**config.mk**
```make
export PLATFORM = ihp-sg13g2
export DESIGN_NAME = alu_result_stage
export DESIGN_NICKNAME = d
export VERILOG_FILES = /design/src/rtl/alu_pkg.sv /design/src/rtl/result_skid_fifo.sv /design/src/rtl/alu_result_stage.sv
export SDC_FILE = /design/constraint.sdc
export NUM_CORES = 1
export LEC_CHECK = 0
export ABC_CLOCK_PERIOD_IN_PS = 2400
export BUFFER_PORTS_ARGS = -buffer_cell sg13g2_buf_2
export CORE_ASPECT_RATIO = 0.7
export CORE_MARGIN = 35
export CORE_UTILIZATION = 45
export CTS_CLUSTER_SIZE = 4
export DETAILED_ROUTE_END_ITERATION = 8
export HOLD_SLACK_MARGIN = 0.08
export PLACE_DENSITY_LB_ADDON = 0.12
export SYNTH_ARGS = -nofsm -noshare
export SYNTH_HDL_FRONTEND = slang
export SYNTH_SLANG_ARGS = --single-unit
```
**constraint.sdc**
```tcl
create_clock -name clk -period 2.4 [get_ports clk]
set_input_delay 0.36 -clock clk [delete_from_list [all_inputs] [get_ports clk]]
set_output_delay 0.36 -clock clk [all_outputs]
set_load 0.02 [all_outputs]
```
**src/rtl/alu_pkg.sv**
```systemverilog
// Shared definitions for the ALU result stage: hilo operation codes,
// status bit positions and the packed result-entry width.
package alu_pkg;

  localparam int HILO_NONE = 0;
  localparam int HILO_MULT = 1;
  localparam int HILO_MTHI = 2;
  localparam int HILO_MTLO = 3;
  localparam int HILO_MFHI = 4;
  localparam int HILO_MFLO = 5;

  localparam int ST_ZERO  = 0;
  localparam int ST_NEG   = 1;
  localparam int ST_OVF   = 2;
  localparam int ST_CARRY = 3;

  // Entry layout: {data, rd, we, excp}
  function automatic int entry_w(input int data_w, input int addr_w);
    return data_w + addr_w + 2;
  endfunction

endpackage

```
**src/rtl/result_skid_fifo.sv**
```systemverilog
// Two-entry in-order valid/ready buffer. The head slot drives the output
// directly; inReady is a registered copy of "fewer than two entries held".
module result_skid_fifo
  import alu_pkg::*;
#(
  parameter int WIDTH = 8
) (
  input  logic             clk,
  input  logic             rst,
  input  logic             in_valid_i,
  output logic             in_ready_o,
  input  logic [WIDTH-1:0] in_data_i,
  output logic             out_valid_o,
  input  logic             out_ready_i,
  output logic [WIDTH-1:0] out_data_o
);

  logic [1:0]       count_q, count_d;
  logic [WIDTH-1:0] head_q, head_d;
  logic [WIDTH-1:0] tail_q, tail_d;
  logic             ready_q;
  logic             push, pop;

  assign push        = in_valid_i & ready_q;
  assign pop         = (count_q != 2'd0) & out_ready_i;
  assign in_ready_o  = ready_q;
  assign out_valid_o = (count_q != 2'd0);
  assign out_data_o  = head_q;

  // Next-state: a pop shifts the tail forward, a push lands in the first free slot
  always_comb begin
    head_d  = head_q;
    tail_d  = tail_q;
    count_d = count_q;
    if (pop) begin
      head_d = tail_q;
    end
    if (push) begin
      if ((count_q == 2'd0) || ((count_q == 2'd1) && pop)) begin
        head_d = in_data_i;
      end else begin
        tail_d = in_data_i;
      end
    end
    unique case ({push, pop})
      2'b10:   count_d = count_q + 2'd1;
      2'b01:   count_d = count_q - 2'd1;
      default: count_d = count_q;
    endcase
  end

  // Storage, occupancy and registered ready; reset discards all entries
  always_ff @(posedge clk) begin
    if (rst) begin
      count_q <= 2'd0;
      ready_q <= 1'b1;
      head_q  <= '0;
      tail_q  <= '0;
    end else begin
      count_q <= count_d;
      ready_q <= (count_d != 2'd2);
      head_q  <= head_d;
      tail_q  <= tail_d;
    end
  end

endmodule

```
**src/rtl/alu_result_stage.sv**
```systemverilog
// ALU writeback stage: holds architectural HI/LO, resolves MFHI/MFLO,
// applies overflow-trap write suppression and queues results for the
// register file through a two-entry skid buffer.
module alu_result_stage
  import alu_pkg::*;
#(
  parameter int DATA_WIDTH   = 32,
  parameter int STATUS_WIDTH = 4,
  parameter int REG_ADDR_W   = 5,
  parameter int HILO_OP_W    = 3
) (
  input  logic                    clk,
  input  logic                    rst,
  input  logic                    inValid,
  output logic                    inReady,
  input  logic [HILO_OP_W-1:0]    hiloOp,
  input  logic [DATA_WIDTH-1:0]   aluData,
  input  logic [DATA_WIDTH-1:0]   aluHi,
  input  logic [DATA_WIDTH-1:0]   aluLo,
  input  logic [STATUS_WIDTH-1:0] aluStatus,
  input  logic                    trapOvf,
  input  logic [REG_ADDR_W-1:0]   rdAddr,
  input  logic                    regWe,
  output logic                    outValid,
  input  logic                    outReady,
  output logic [DATA_WIDTH-1:0]   outData,
  output logic [REG_ADDR_W-1:0]   outRd,
  output logic                    outWe,
  output logic                    outExcp,
  output logic [DATA_WIDTH-1:0]   hiReg,
  output logic [DATA_WIDTH-1:0]   loReg
);

  localparam int ENTRY_W = entry_w(DATA_WIDTH, REG_ADDR_W);

  logic [DATA_WIDTH-1:0] hi_q, hi_d;
  logic [DATA_WIDTH-1:0] lo_q, lo_d;
  logic                  accept, trap;
  logic                  op_mult, op_mthi, op_mtlo, op_mfhi, op_mflo;
  logic [DATA_WIDTH-1:0] entry_data;
  logic                  entry_we;
  logic [ENTRY_W-1:0]    entry_in, entry_out;
  logic                  unused_status;

  // Only the overflow flag matters here; the other status bits pass through unused
  assign unused_status = ^aluStatus;

  assign accept  = inValid & inReady;
  assign trap    = trapOvf & aluStatus[ST_OVF];
  assign op_mult = (hiloOp == HILO_OP_W'(HILO_MULT));
  assign op_mthi = (hiloOp == HILO_OP_W'(HILO_MTHI));
  assign op_mtlo = (hiloOp == HILO_OP_W'(HILO_MTLO));
  assign op_mfhi = (hiloOp == HILO_OP_W'(HILO_MFHI));
  assign op_mflo = (hiloOp == HILO_OP_W'(HILO_MFLO));

  // Moves-from read the pre-edge HI/LO, so a MULT one cycle earlier is already visible
  assign entry_data = op_mfhi ? hi_q : (op_mflo ? lo_q : aluData);
  assign entry_we   = regWe & ~trap & (rdAddr != '0);
  assign entry_in   = {entry_data, rdAddr, entry_we, trap};

  // HI/LO next state; a trapped instruction leaves them untouched
  always_comb begin
    hi_d = hi_q;
    lo_d = lo_q;
    if (accept && !trap) begin
      if (op_mult) begin
        hi_d = aluHi;
        lo_d = aluLo;
      end
      if (op_mthi) hi_d = aluData;
      if (op_mtlo) lo_d = aluData;
    end
  end

  // Architectural HI/LO registers, cleared by reset
  always_ff @(posedge clk) begin
    if (rst) begin
      hi_q <= '0;
      lo_q <= '0;
    end else begin
      hi_q <= hi_d;
      lo_q <= lo_d;
    end
  end

  result_skid_fifo #(
    .WIDTH (ENTRY_W)
  ) u_fifo (
    .clk         (clk),
    .rst         (rst),
    .in_valid_i  (inValid),
    .in_ready_o  (inReady),
    .in_data_i   (entry_in),
    .out_valid_o (outValid),
    .out_ready_i (outReady),
    .out_data_o  (entry_out)
  );

  assign {outData, outRd, outWe, outExcp} = entry_out;
  assign hiReg = hi_q;
  assign loReg = lo_q;

endmodule
```
# Yosys cells after proc, flatten, opt, wreduce, memory -nomap -nowiden
# Index checks and enable logic that the tools add are counted.
# classes
add_sub_neg	2
multipliers	0
n_div	0
n_lt_le_gt_ge	0
n_eq_ne	9
shift	0
mux	10
bitwise	7
reduce_logical	12
# ops
operator	count
$mux 32	6
$mux 39	3
$eq 3x2->1 const B	2
$eq 3x3->1 const B	2
$reduce_and 2->1	3
$reduce_bool 2->1	3
$and 1x1->1	5
$reduce_bool 5->1	1
$eq 2x1->1 const B	2
$pmux 2 s2	1
$eq 3x1->1 const B	1
$add 2x1->2 const B	1
$eq 2x2->1 const B	1
$logic_and 1x1->1	2
$logic_not 2->1	1
$ne 2x2->1 const B	1
$not 1->1	2
$sub 2x1->2 const B	1
$logic_not 1->1	1
$logic_or 1x1->1	1
# word_totals
ff_bits	145
latchBits	0
ram_bits	0
rom_bits	0
inputBits	114
out_inout_bits	105
elab_cells	46
mem_count	0

# Depth between registers and ports, before layout
# Gate-level depths: netlist (run 1).
# depth
word_depth	6
ltp_mapped	9
depth_no_buf	4

# Modules after synthesis
# A second synthesis (run 1) with hierarchy kept.
# unflattened
hier_cells	904
area_unflattened_um2	14099.7
# by_module_without_submodules
module	instances	cells_each	area_per_inst_um2	seq_area_each_um2
alu_result_stage	1	487	7201.4	3135.3
result_skid_fifo	1	417	6898.3	3968.1

# Least setup slack after synthesis (run 1)
# Ideal clock, no wire load.
# synth_path
kind	input to register
startpoint	input hiloOp[1]
endpoint	register u_fifo.tail_q[17]
arrival_ps	1080
slack_ps	1201
path_stages	7
n_path_buf	3
cell_sequence	buf_4 -> nor2b_1 -> buf_2 -> buf_2 -> mux2_1 -> and2_1 -> a21o_1
# synth_between
elab_chain_cells	3
# synth_lines
item	line	text
from (decl)	alu_result_stage.sv:16	input logic [HILO_OP_W-1:0] hiloOp,
$eq 3x3->1	alu_result_stage.sv:54	assign op_mflo = (hiloOp == HILO_OP_W'(HILO_MFLO));
$mux 32	alu_result_stage.sv:57	assign entry_data = op_mfhi ? hi_q : (op_mflo ? lo_q : aluData);
$mux 32 *	alu_result_stage.sv:57	
to (signal assigned)	result_skid_fifo.sv:63	tail_q <= tail_d;
to (decl)	result_skid_fifo.sv:20	logic [WIDTH-1:0] tail_q, tail_d;
# Mark *: on every way between the ends. The rest lies on a longest branch, timed or not.
# A chain may end at the register's enable or synchronous reset.

# Final worst setup path (run 1)
# layout_path
startpoint	register u_fifo.count_q[1]
endpoint	register u_fifo.tail_q[17]
# layout_between
elab_chain_cells	6
# layout_lines
item	line	text
from (decl)	result_skid_fifo.sv:18	logic [1:0] count_q, count_d;
from (signal assigned)	result_skid_fifo.sv:60	count_q <= count_d;
$reduce_bool 2->1	result_skid_fifo.sv:25	assign pop = (count_q != 2'd0) & out_ready_i;
$and 1x1->1	result_skid_fifo.sv:25	
$logic_and 1x1->1	result_skid_fifo.sv:39	if ((count_q == 2'd0) || ((count_q == 2'd1) && pop)) begin
$logic_or 1x1->1 *	result_skid_fifo.sv:39	
$not 1->1 (no source line) *	n/a	
$reduce_and 2->1 (no source line) *	n/a	
# Marks and branches as above.

==> results by stage, run 1 <==
Run status:
- The checks that failed: fanout limit.
- The flow ran to the end, but the final reports show violations.

STA:
- The clock skew after layout is 10.06 ps.
- The maximum operating frequency is ~0.67 GHz.
- For the final routed database, the setup TNS stands at 0 ps.
- Hold is met by between 150 and 200 ps.
- The share of the cycle needed by the critical path after routing is 0.6229.
- The final-report hold violation count is 0.
- Setup repair after global routing left no endpoint under its margin.
- After layout, the minimum clock period comes to between 1000 and 1500 ps.
- The max-fanout violation count is 1.
- The slack of the critical path is 905.0 ps.
- For the pin with the worst max-slew slack, the measured transition is 315.1 ps.
- The final-report setup violation count is 0.
- The number of pins with negative max-slew slack in the final report is 0.
- The worst slew margin relative to its limit is 0.8743.

Yosys:
- For this run, the number of Yosys warnings is 1.
- Of the total synthesized cell area, the portion taken by XOR and XNOR cells is 0.001978.
- The biggest area contributor in the post-synthesis netlist is sg13g2_dfrbpq_1.
- The synthesized area divided by synthesized cell count is about 17 um^2.
- The post-synthesis cell count is 853.
- In this run the cell area of the synthesized design comes to approximately 15,000 um^2.
- By area the synthesized netlist is led by sg13g2_dfrbpq_1, sg13g2_mux2_1, sg13g2_o21ai_1.
- The mux cell area share after synthesis is 0.1211.
- Of the synthesized area, sequential elements account for 0.4839.
- The post-synthesis compound-gate area fraction is 0.1760.
- The leading cell type by number of instances after synthesis is sg13g2_dfrbpq_1.
- The most instantiated flip-flop cell in the synthesis netlist is sg13g2_dfrbpq_1.
- By count the netlist is led by sg13g2_dfrbpq_1, sg13g2_o21ai_1, sg13g2_mux2_1.
- The basic-gate share of the synthesized area counting and, or, nand and nor cells is 0.1440.
- The proportion of netlist area held by the largest area contributor is 0.4839.
- The distinct cell type count after synthesis is 32.
- After synthesis, the largest family of logic cells by area is compound AO/OA/AOI/OAI gates.
- The total of flip-flops plus latches after synthesis is 145.

Finish:
- The layout has 1,731 filler cells.
- The fraction of layout cells with a size suffix above 1 is 0.2153.
- The antenna diode instance count is 0.
- The post-layout net count is between 1k and 1.5k.
- The growth of design area from synthesis to finish is 30.00%.
- The final cell utilization of the core is 0.6007.

Die:
- The initial utilization of the core area, before any placement, comes to 0.4621.
- The floorplan has 39 rows.
- In this run the vertical extent of the chip is about 220 um.
- Measured along the x axis, the die boundary spans 285.9 um.
- The core region area is 31,770 um^2.
- The die covers 63,210 um^2.
- The flow inserted 0 tap cells.
- In this run the count of I/O pins placed on the die edge is approximately 220.

Global route:
- The via count of the first global-routing pass is about 7.4k.
- The overflow left after global routing is 0.
- For this run, global-route usage on Metal4 was measured as 0.
- The initial antenna violation count is 0.
- In the global route stage, Metal3 resource usage came out at 0.1489.
- Entering global routing, the biggest net connects 17 pins.
- The first global-routing pass estimated 56.25 mm of wire.
- In this run the most used layer during global routing was Metal2.
- The global-route Metal2 utilization is 0.1737.
- For this run, the total global-route usage over all layers was measured as 0.08019.

Clock tree:
- The number of buffers added to fix hold violations after cts is 0.
- Post-CTS timing repair inserted 0 buffers for setup.
- The number of gates resized after CTS was 0.
- The clock root buffer master is sg13g2_buf_8.
- The clock latency reported for the late side of the worst-skew pair is 370 ps.
- The clock tree from TritonCTS is done.
- The register clock-pin slew on the reported worst setup and hold paths is ~30 ps.
- The number of clock buffers added by TritonCTS is ~50.
- The clock drives 145 sinks.
- The largest buffer count on any clock path is 3.
- The H-tree generated during clock tree synthesis spans 5 levels.

Place:
- The detailed-placement wirelength estimate is between 30 and 40 mm.
- OpenSTA, run right after detailed placement, puts the worst setup slack at 673.1 ps.
- Routability-driven placement finished with a final weighted congestion of 0.5821.
- The number of buffer cells added on primary ports is 215.

Route:
- The remaining routing DRC violations is 0.
- Detailed routing inserted a total of 6,951 vias.
- The starting DRC count in detailed routing is 267.
- The detailed-route vias per instance is 5.384.
- After detailed routing, the average wire length per cell comes to 30.65 um.
- The total iterations of the first detailed-routing run is 4.
- In this run the remaining antenna-violating nets after routing total 0.
- The aggregate routed wire length is between 30 and 40 mm.

Power:
- The cell internal power dissipation is 5.677 mW.
- The worst ir drop on vdd is 5.478 mV.
- The analysis attributes to cell leakage a power of around 910 nW.
- Of the total power, combinational logic draws 0.091.
- The fraction of power spent switching nets is 0.1849.
- The sequential group share of total power is 0.496.
- The total power density per cell area is between 300 and 400 nW/um^2.
- The share of total power dissipated in the clock network is 0.413.
- The switching power of the nets is 1.288 mW.

Worst setup path:
- The critical path capture point type is a flip-flop.
- The required time of the critical path is approximately 2600 ps.
- The largest fanout of any net on the critical path is 8.
- The kind of critical path is flip-flop to flip-flop.
- STA classifies the critical path startpoint as a flip-flop.
- Data on the critical path arrives at its endpoint at about 1700 ps.

Hold path:
- The path class of the tightest hold or removal check is primary input to flip-flop.

Run:
- The tool flagged a number of max-cap violations equal to 0.
## final timing paths
check / startpoint / endpoint / slack, ps / depth (start not counted)
min reg2reg: u_fifo.tail_q[6] / u_fifo.tail_q[6] / 300 / 2
max reg2reg: u_fifo.count_q[1] / u_fifo.tail_q[17] / 900 / 7
max: u_fifo.count_q[1] / u_fifo.tail_q[17] / 900 / 7
min: rdAddr[2] / u_fifo.tail_q[4] / 180 / 3
## layer usage
layer	wire length, um	vias up
Metal1	-	3743
Metal2	19420	3158
Metal3	19880	50
Metal4	264	0
Metal5	0	-
## critical path, stage by stage (launching register included)
cell and delay, ps:
sg13g2_dfrbpq_1 170, sg13g2_buf_1 150, sg13g2_inv_1 130, sg13g2_a21oi_2 150, sg13g2_nor2_2 190, sg13g2_buf_1 220
sg13g2_buf_1 210, sg13g2_a21o_1 150
## cell families after synthesis
| group | count (synthesis) |
|---|---|
| flip-flops | 145 |
| AND/OR/NAND/NOR | 239 |
| XOR/XNOR | 2 |
| other | 1 |
| AO/OA/AOI/OAI | 253 |
| multiplexers | 98 |
| buffers and inverters | 115 |
## power groups by stage
stage	Combinational (mW)	Clock [mW]	Sequential [mW]
3_5_place_dp	0.636	0	3.48
2_1_floorplan	0.364	0	3.52
6_report	0.636	2.87	3.46
3_3_place_gp	0.630	0	3.48
5_1_grt	0.698	3.01	3.46
4_1_cts	0.638	2.89	3.46
## registers in the layout (all words and copies together), names as in the netlist
name,count
u_fifo.count_q,2
u_fifo.tail_q,39
loReg,32
u_fifo.out_data_o,39
u_fifo.in_ready_o,1
hiReg,32
## layout by cell type (no fill, tap or decap), types with 55 or more instances in the layout
| cell type | netlist | final |
|---|---|---|
| sg13g2_buf_2 | 29 | 220 |
| sg13g2_dfrbpq_1 | 145 | 145 |
| sg13g2_tiehi | 1 | 145 |
| sg13g2_o21ai_1 | 100 | 100 |
| sg13g2_mux2_1 | 98 | 98 |
| sg13g2_buf_1 | 30 | 84 |
| sg13g2_a21oi_1 | 78 | 78 |
| sg13g2_nand2b_1 | 68 | 68 |
| sg13g2_and2_1 | 68 | 68 |
| sg13g2_a21o_1 | 66 | 66 |
| sg13g2_inv_1 | 40 | 55 |
## final cells by class
cell class                 instances  area [um^2]  area share
clock buffer                      49         1504     0.07882
clock inverter                    15        81.65    0.004278
inverter                          40        217.7     0.01141
multi-input combinational        592         6505      0.3408
sequential                       145         7103      0.3722
tie                              145         1052     0.05514
timing repair buffer             305         2620      0.1373
## through the flow
| stage | instances | area (um^2) | power [mW] |
|---|---|---|---|
| floorplan | 997 | 15730 | 3.881 |
| global placement | 1227 | 17500 | 4.111 |
| detailed placement | 1227 | 17500 | 4.119 |
| CTS | 1291 | 19080 | 6.988 |
| global route | 1291 | 19080 | 7.173 |
| finish | 1291 | 19080 | 6.966 |
(Power assumes the default switching activity.)
==> inputs of run 2 (changes only) <==
--- a/config.mk
+++ b/config.mk
@@ -5,7 +5,7 @@
 export SDC_FILE = /design/constraint.sdc
 export NUM_CORES = 1
 export LEC_CHECK = 0
-export ABC_CLOCK_PERIOD_IN_PS = 2400
+export ABC_CLOCK_PERIOD_IN_PS = 1300
 export BUFFER_PORTS_ARGS = -buffer_cell sg13g2_buf_2
 export CORE_ASPECT_RATIO = 0.7
 export CORE_MARGIN = 35
==> constraint.sdc (replaced) <==
create_clock -name clk -period 1.3 [get_ports clk]
set_input_delay 0.195 -clock clk [delete_from_list [all_inputs] [get_ports clk]]
set_output_delay 0.195 -clock clk [all_outputs]
set_load 0.02 [all_outputs]
==> results by stage, run 2 (synthesis gave the netlist of run 1 again) <==
Worst setup path:
- The delay of the slowest critical-path stage is roughly 260 ps.
- STA classifies the critical path startpoint as a flip-flop.
- The critical path ends at u_fifo.out_data_o[26].
- The cell family contributing the most delay on the critical path is simple AND/OR/NAND/NOR gates.
- The capturing point of the worst reg2reg path is u_fifo.out_data_o[26].
- Traced cell by cell, the critical path runs through or2_1 -> and2_1 -> buf_2 -> mux2_1 -> a21o_1.
- The number of buffer and inverter stages on the critical path is 1.
- The depth of the worst register-to-register path is 5.
- STA puts the critical path data arrival time at 1480 ps.
- At the worst endpoint, the required time is 1550 ps.
- The critical path is of the flip-flop to flip-flop type.
- Along the worst path, the maximum fanout reaches 8.
- The launching element of the worst setup path is u_fifo.count_q[0].
- The critical path capture point type is a flip-flop.
- The startpoint of the worst-slack reg-to-reg timing path is u_fifo.count_q[0].
- The register-to-register path setup slack is 70 ps.
- In this run the number of cells on the critical path is 5.
- The worst-path cell with the longest stage delay is sg13g2_and2_1.

Clock tree:
- The level count of the clock H-tree is 5.
- Once the clock tree was built, the resizer swapped 0 gates to a different size.
- The root buffer cell chosen for the clock tree is sg13g2_buf_8.
- The number of buffers created by CTS is 49.
- The clock latency reported for the late side of the worst-skew pair is 370 ps.
- The clock tree from TritonCTS is done.
- The register clock-pin slew on the reported worst setup and hold paths is approximately 30 ps.
- The longest clock path from root to sink contains 3 buffers.
- The count of clock tree sinks is around 150.

Route:
- The total iterations of the first detailed-routing run is 4.
- The residual antenna-violating net count after detailed routing is 0.
- The remaining routing DRC violations is 0.
- The final route contains 7,411 vias.
- The aggregate routed wire length is around 41 mm.
- Dividing the detail-routed wire length by the instance count gives 29.98 um.
- Using the TritonRoute via totals, the vias-per-cell ratio works out to 5.363.
- The starting DRC count in detailed routing is 309.

Global route:
- The initial antenna violation count was 0.
- In the global route stage, overall resource usage came out at 0.08469.
- The overflow left after global routing is 0.
- The wire length of the first global-routing pass is approximately 60 mm.
- Entering global routing, the biggest net connects 17 pins.
- The via count of the first global-routing pass came to 7,866.

Hold path:
- In this run the most critical hold path is launched from aluData[20].
- The min-delay analysis places its worst path in the category primary input to flip-flop.

STA:
- The final-report hold violation count is 0.
- Headroom to the max-slew limit came out at 0.8856.
- The worst hold margin is a little under 100 ps.
- The number of pins with negative max-slew slack in the final report is 0.
- Setup repair after global routing left no endpoint under its margin.
- The total negative slack for setup checks is 0 ps.
- The share of the cycle needed by the critical path after routing is 0.9487.
- Based on the critical path, the design can be clocked at up to 0.8108 GHz.
- The max-fanout violation count was 1.
- Between clock sinks in the finished design, the worst skew comes to about 6.6 ps.
- For the pin with the worst max-slew slack, the measured transition is 286.9 ps.
- The final-report setup violation count is 0.
- The routed design could run at a clock period as short as 1233 ps.

Die:
- The die width is 285.9 um.
- The core region is 31,770 um^2.
- The count of inserted tapcells is 0.
- The I/O pin total is around 220.
- The floorplan step defined a die boundary enclosing about 63,000 um^2.
- The cell row count is 39.
- The die outline height is 221.1 um.
- The initial utilization of the core area, before any placement, comes to 0.4621.

Power:
- The worst ir drop on vdd is around 18 mV.
- The internal portion of the total power is 10.66 mW.
- Of the total power, registers draw 0.488.
- The fraction of power consumed by combinational cells is 0.106.
- For this design the total switching power over the nets is around 2.4 mW.
- Of the total power, the share spent switching nets is 0.1846.
- The design draws roughly 13 mW.
- For this design the static power due to leakage is 856.4 nW.
- For this design the ratio of total power to cell area is 632.4 nW/um^2.
- The share of power burned in the clock network is 0.406.

Place:
- The detailed-placement wirelength estimate is 33.30 mm.
- The placer's final routability congestion estimate is 0.5846.
- In this run, placement finished with an instance count of between 1k and 1.5k.
- The number of buffer cells added on primary ports is ~220.

Run status:
- The run finished, with violations left.
- The checks that failed: fanout limit.

Run:
- Max-cap violations in this run came to 0.

Finish:
- For this run, the post-layout net count is 1,483.
- The filler-free cell count of the finished design is 1,382.
- Compared with the post-synthesis result, the final layout area differs by 40.87%.
- The fraction of layout cells with a size suffix above 1 is 0.2294.
- Leaving out fill and tap cells, the most frequent cell in the layout is sg13g2_buf_2.
- The repair_antennas step left the layout with diodes totalling 0.
- In the layout the commonest cells are sg13g2_buf_2, sg13g2_dfrbpq_1, sg13g2_tiehi.
[run 2: cell types whose count changed in the layout (fill, tap and decap cells not counted), sizes merged]
cell and delta:
buf +28, dlygate4sd3 +63
[run 2: final cells by class]
class / instances / area, um^2
inverters: 40 / 217.7
clock inverters: 15 / 81.65
clock buffers: 49 / 1504
repair buffers: 396 / 4217
multi-input cells: 592 / 6505
fillers: 1570 / 11090
tie cells: 145 / 1052
flip-flops and latches: 145 / 7103
[run 2: how the worst min path moves through the flow]
stage / cells after the start / end
after global routing: 3 / hiReg[25]
final: 3 / hiReg[20]
after detailed placement: 2 / u_fifo.out_data_o[5]
after global placement: 2 / u_fifo.out_data_o[0]
after floorplan: 2 / u_fifo.out_data_o[0]
after CTS: 3 / hiReg[10]
[run 2: worst reg2reg max path: cells and delay by family (launching register included)]
kind,cells,stage delay (ps)
buf+inv,1,210
mux,1,190
compound gates,1,110
simple gates,2,390
flops,1,200
[run 2: metal layers]
metal | vias up | wire length [um] | GRT usage
Metal1 | 3943 | - | -
Metal2 | 3338 | 20530 | 0.1899
Metal3 | 128 | 20230 | 0.1522
Metal4 | 2 | 666 | 0
Metal5 | - | 6 | 0
[run 2: power by group through the flow]
stage          clock network (mW)  registers (mW)  logic, mW
6_report                     5.31            6.38       1.39
5_1_grt                      5.57            6.40       1.52
4_1_cts                      5.36            6.38       1.37
3_5_place_dp                    0            6.43       1.25
3_3_place_gp                    0            6.42       1.24
2_1_floorplan                   0            6.49      0.672
[run 2: what timing repair did]
item                                    in CTS  in global routing
endpoints found under the setup margin       0                 27
hold buffers                                60                  3
setup buffers                                0                  3
hold endpoints to repair                    50                  2
[run 2: stage by stage]
step                worst slack [ps]  instance area, um^2  utilization
floorplan                      171.3                15730            -
global placement              -1.567                18000       0.5667
detailed placement            -74.23                18010       0.5669
CTS                            55.42                20580       0.6477
global route                   1.538                20680       0.6509
finish                         66.66                20680       0.6509
==> inputs of run 3 (changes only) <==
--- a/config.mk
+++ b/config.mk
@@ -9,7 +9,7 @@
 export BUFFER_PORTS_ARGS = -buffer_cell sg13g2_buf_2
 export CORE_ASPECT_RATIO = 0.7
 export CORE_MARGIN = 35
-export CORE_UTILIZATION = 45
+export CORE_UTILIZATION = 49
 export CTS_CLUSTER_SIZE = 4
 export DETAILED_ROUTE_END_ITERATION = 8
 export HOLD_SLACK_MARGIN = 0.08
==> results by stage, run 3 (synthesis gave the netlist of run 1 again) <==
Run status:
- The run finished, with violations left.
- The final reports fail on fanout limit.

STA:
- The clock period could shrink to 1259 ps.
- In the finished design, the share of the clock period the worst path needs comes to 0.9688.
- The number of pins with negative max-slew slack in the final report was 0.
- The clock skew after layout is around 14 ps.
- At the pin with the least slew margin, the transition time is about 330 ps.
- The worst slew margin relative to its limit is 0.8665.
- Static timing analysis puts the maximum clock frequency at 0.7940 GHz.
- Setup repair after global routing left no endpoint under its margin.
- The total negative slack for setup checks is 0 ps.
- The max-fanout violation count is 1.
- The final-report hold violation count was 0.
- The final-report setup violation count is 0.

Finish:
- The growth of design area from synthesis to finish is 37.56%.
- The final cell utilization of the core is 0.6996.
- The library cell used most frequently in the layout, excluding fill and tap cells, is sg13g2_buf_2.
- The antenna diode instance count is 0.
- The post-layout net count is 1,451.
- The fraction of layout cells with a size suffix above 1 is 0.2370.
- In the layout the commonest cells are sg13g2_buf_2, sg13g2_dfrbpq_1, sg13g2_tiehi.
- The layout has 1,358 filler cells.

Global route:
- The Metal4 track utilization from global routing is 0.001379.
- The total overflow left after global routing is 0.
- The total routing usage reported by global routing is 0.08826.
- In the global route stage, Metal2 resource usage came out at 0.2002.
- The via count of the first global-routing pass came to 7,747.
- In the global route stage, Metal3 resource usage came out at 0.1559.
- The maximum number of pins on one net before global-route repair is 17.
- The global routing stage identified its most utilized layer as Metal2.
- The first global-routing pass estimated between 50 and 60 mm of wire.
- The initial antenna violation count is 0.

Clock tree:
- The clock tree from TritonCTS is done.
- The number of setup buffers added after CTS is 0.
- The number of buffers created by CTS is between 40 and 50.
- CTS placed an instance of sg13g2_buf_8 at the clock tree root.
- The clock latency reported for the late side of the worst-skew pair is between 300 and 400 ps.
- The clock passes through at most 3 buffers.
- The count of clock tree sinks is 145.
- After clock tree synthesis, the clock-pin slew on the worst setup and hold paths is 30 ps.
- The H-tree was split into 5 levels.

Power:
- Of the total power, combinational logic draws 0.102.
- The worst ir drop on vdd is 24.65 mV.
- The leakage power is around 700 nW.
- The share of power burned in the clock network is 0.409.
- Of the total power, the share spent switching nets is 0.1864.
- The total power density per cell area is roughly 650 nW/um^2.
- Of the total power, registers draw 0.489.
- The switching power of the nets is 2.429 mW.
- The cell internal power dissipation is ~11 mW.

Die:
- The I/O pin total is ~220.
- The die footprint is 59,480 um^2.
- The core region area is 28,870 um^2.
- The floorplan step set the die height to 214.8 um.
- Across the placement rows, the number of tap cells is 0.
- The initial utilization of the core area, before any placement, comes to 0.5085.
- After floorplanning, the core was divided into 37 placement rows.
- The die width is 276.9 um.

Place:
- The detailed-placement wirelength estimate is approximately 33 mm.
- The number of buffer cells added on primary ports is ~220.
- The placer's final routability congestion estimate is 0.5808.

Route:
- The detailed router placed approximately 7.3k vias in this run.
- Dividing the detail-routed wire length by the instance count gives 30.15 um.
- Summed over all layers, the routed wires come to about 41 mm.
- The residual antenna-violating net count after detailed routing is 0.
- The starting DRC count in detailed routing is 369.
- For this run, the detailed router's first-pass iteration total came to 4.
- The remaining routing DRC violations is 0.
- In the routed layout, each cell is associated on average with a via count of between 5 and 6.

Worst setup path:
- The startpoint kind of the worst setup timing path is a primary input.
- The required time of the critical path is approximately 1500 ps.
- On the critical path, the stage with the largest delay is an instance of sg13g2_dlygate4sd3_1.
- Along the worst path, the maximum fanout reaches 6.
- The arrival time of data at the critical path endpoint is 1500 ps.
- The critical path goes through buf_2 -> nand2b_1 -> or2_1 -> buf_2 -> o21ai_1 -> dlygate4sd3_1 -> a21oi_1.
- The critical path capture point type is a flip-flop.
- The cell that appears most often on the critical path is sg13g2_buf_2.
- The critical path is of the primary input to flip-flop type.
- The largest single stage delay on the critical path is 410 ps.

Run:
- The tool flagged a number of max-cap violations equal to 0.

Hold path:
- The min-delay analysis places its worst path in the category primary input to flip-flop.
run 3: cell types whose count changed in the layout (fill, tap and decap cells not counted):
cell                  delta
sg13g2_dlygate4sd3_1    -29
sg13g2_buf_1             -6
sg13g2_buf_4             -2
sg13g2_buf_2             +4
sg13g2_buf_8             +1
run 3: power groups by stage:
stage          Combinational [mW]  Sequential, mW  Clock [mW]
3_5_place_dp                 1.25            6.43           0
4_1_cts                      1.32            6.38        5.37
3_3_place_gp                 1.24            6.42           0
5_1_grt                      1.45            6.39        5.61
6_report                     1.32            6.38        5.33
2_1_floorplan               0.672            6.49           0
run 3: cell type report:
class / instances / area (um^2) / area share
sequential: 145 / 7103 / 0.3518
multi-input combinational: 592 / 6505 / 0.3221
timing repair buffer: 364 / 3730 / 0.1847
clock buffer: 49 / 1504 / 0.07448
tie: 145 / 1052 / 0.05211
inverter: 40 / 217.7 / 0.01078
clock inverter: 15 / 81.65 / 0.004043
run 3: through the flow:
stage	hold WS, ps	cells	instance area (um^2)	total power, mW	setup slack, ps
2_1_floorplan	276.7	997	15730	7.164	171.3
3_3_place_gp	288.4	1252	18050	7.665	35.63
3_5_place_dp	288.4	1252	18050	7.681	34.36
4_1_cts	80.35	1350	20190	13.07	85.03
5_1_grt	86.26	1350	20190	13.45	9.732
6_report	91.71	1350	20190	13.03	40.58
run 3: routing by layer:
metal | vias to the layer above | wire, um
Metal1 | 3867 | -
Metal2 | 3297 | 19830
Metal3 | 132 | 19870
Metal4 | 4 | 967
Metal5 | - | 36
run 3: worst paths after layout:
kind | startpoint | to | slack, ps | cells past startpoint
worst max-delay path | hiloOp[2] | hiReg[19] | 40 | 7
worst min register to register | u_fifo.tail_q[4] | u_fifo.out_data_o[4] | 300 | 2
worst max register to register | u_fifo.count_q[0] | u_fifo.out_data_o[15] | 110 | 5
worst min-delay path | aluData[7] | hiReg[7] | 90 | 3
run 3: repair_timing:
action / 4_1_cts / 5_1_grt
setup endpoints to repair: 0 / 8
hold buffers: 34 / 0
hold endpoints to repair: 35 / 0
resized for setup: 0 / 1
run 3: critical path, delay by kind of cell:
kind	cells	cell delay (ps)
AOI/OAI and AO/OA	2	170
and+or+nand+nor	2	490
buffers and inverters	3	650
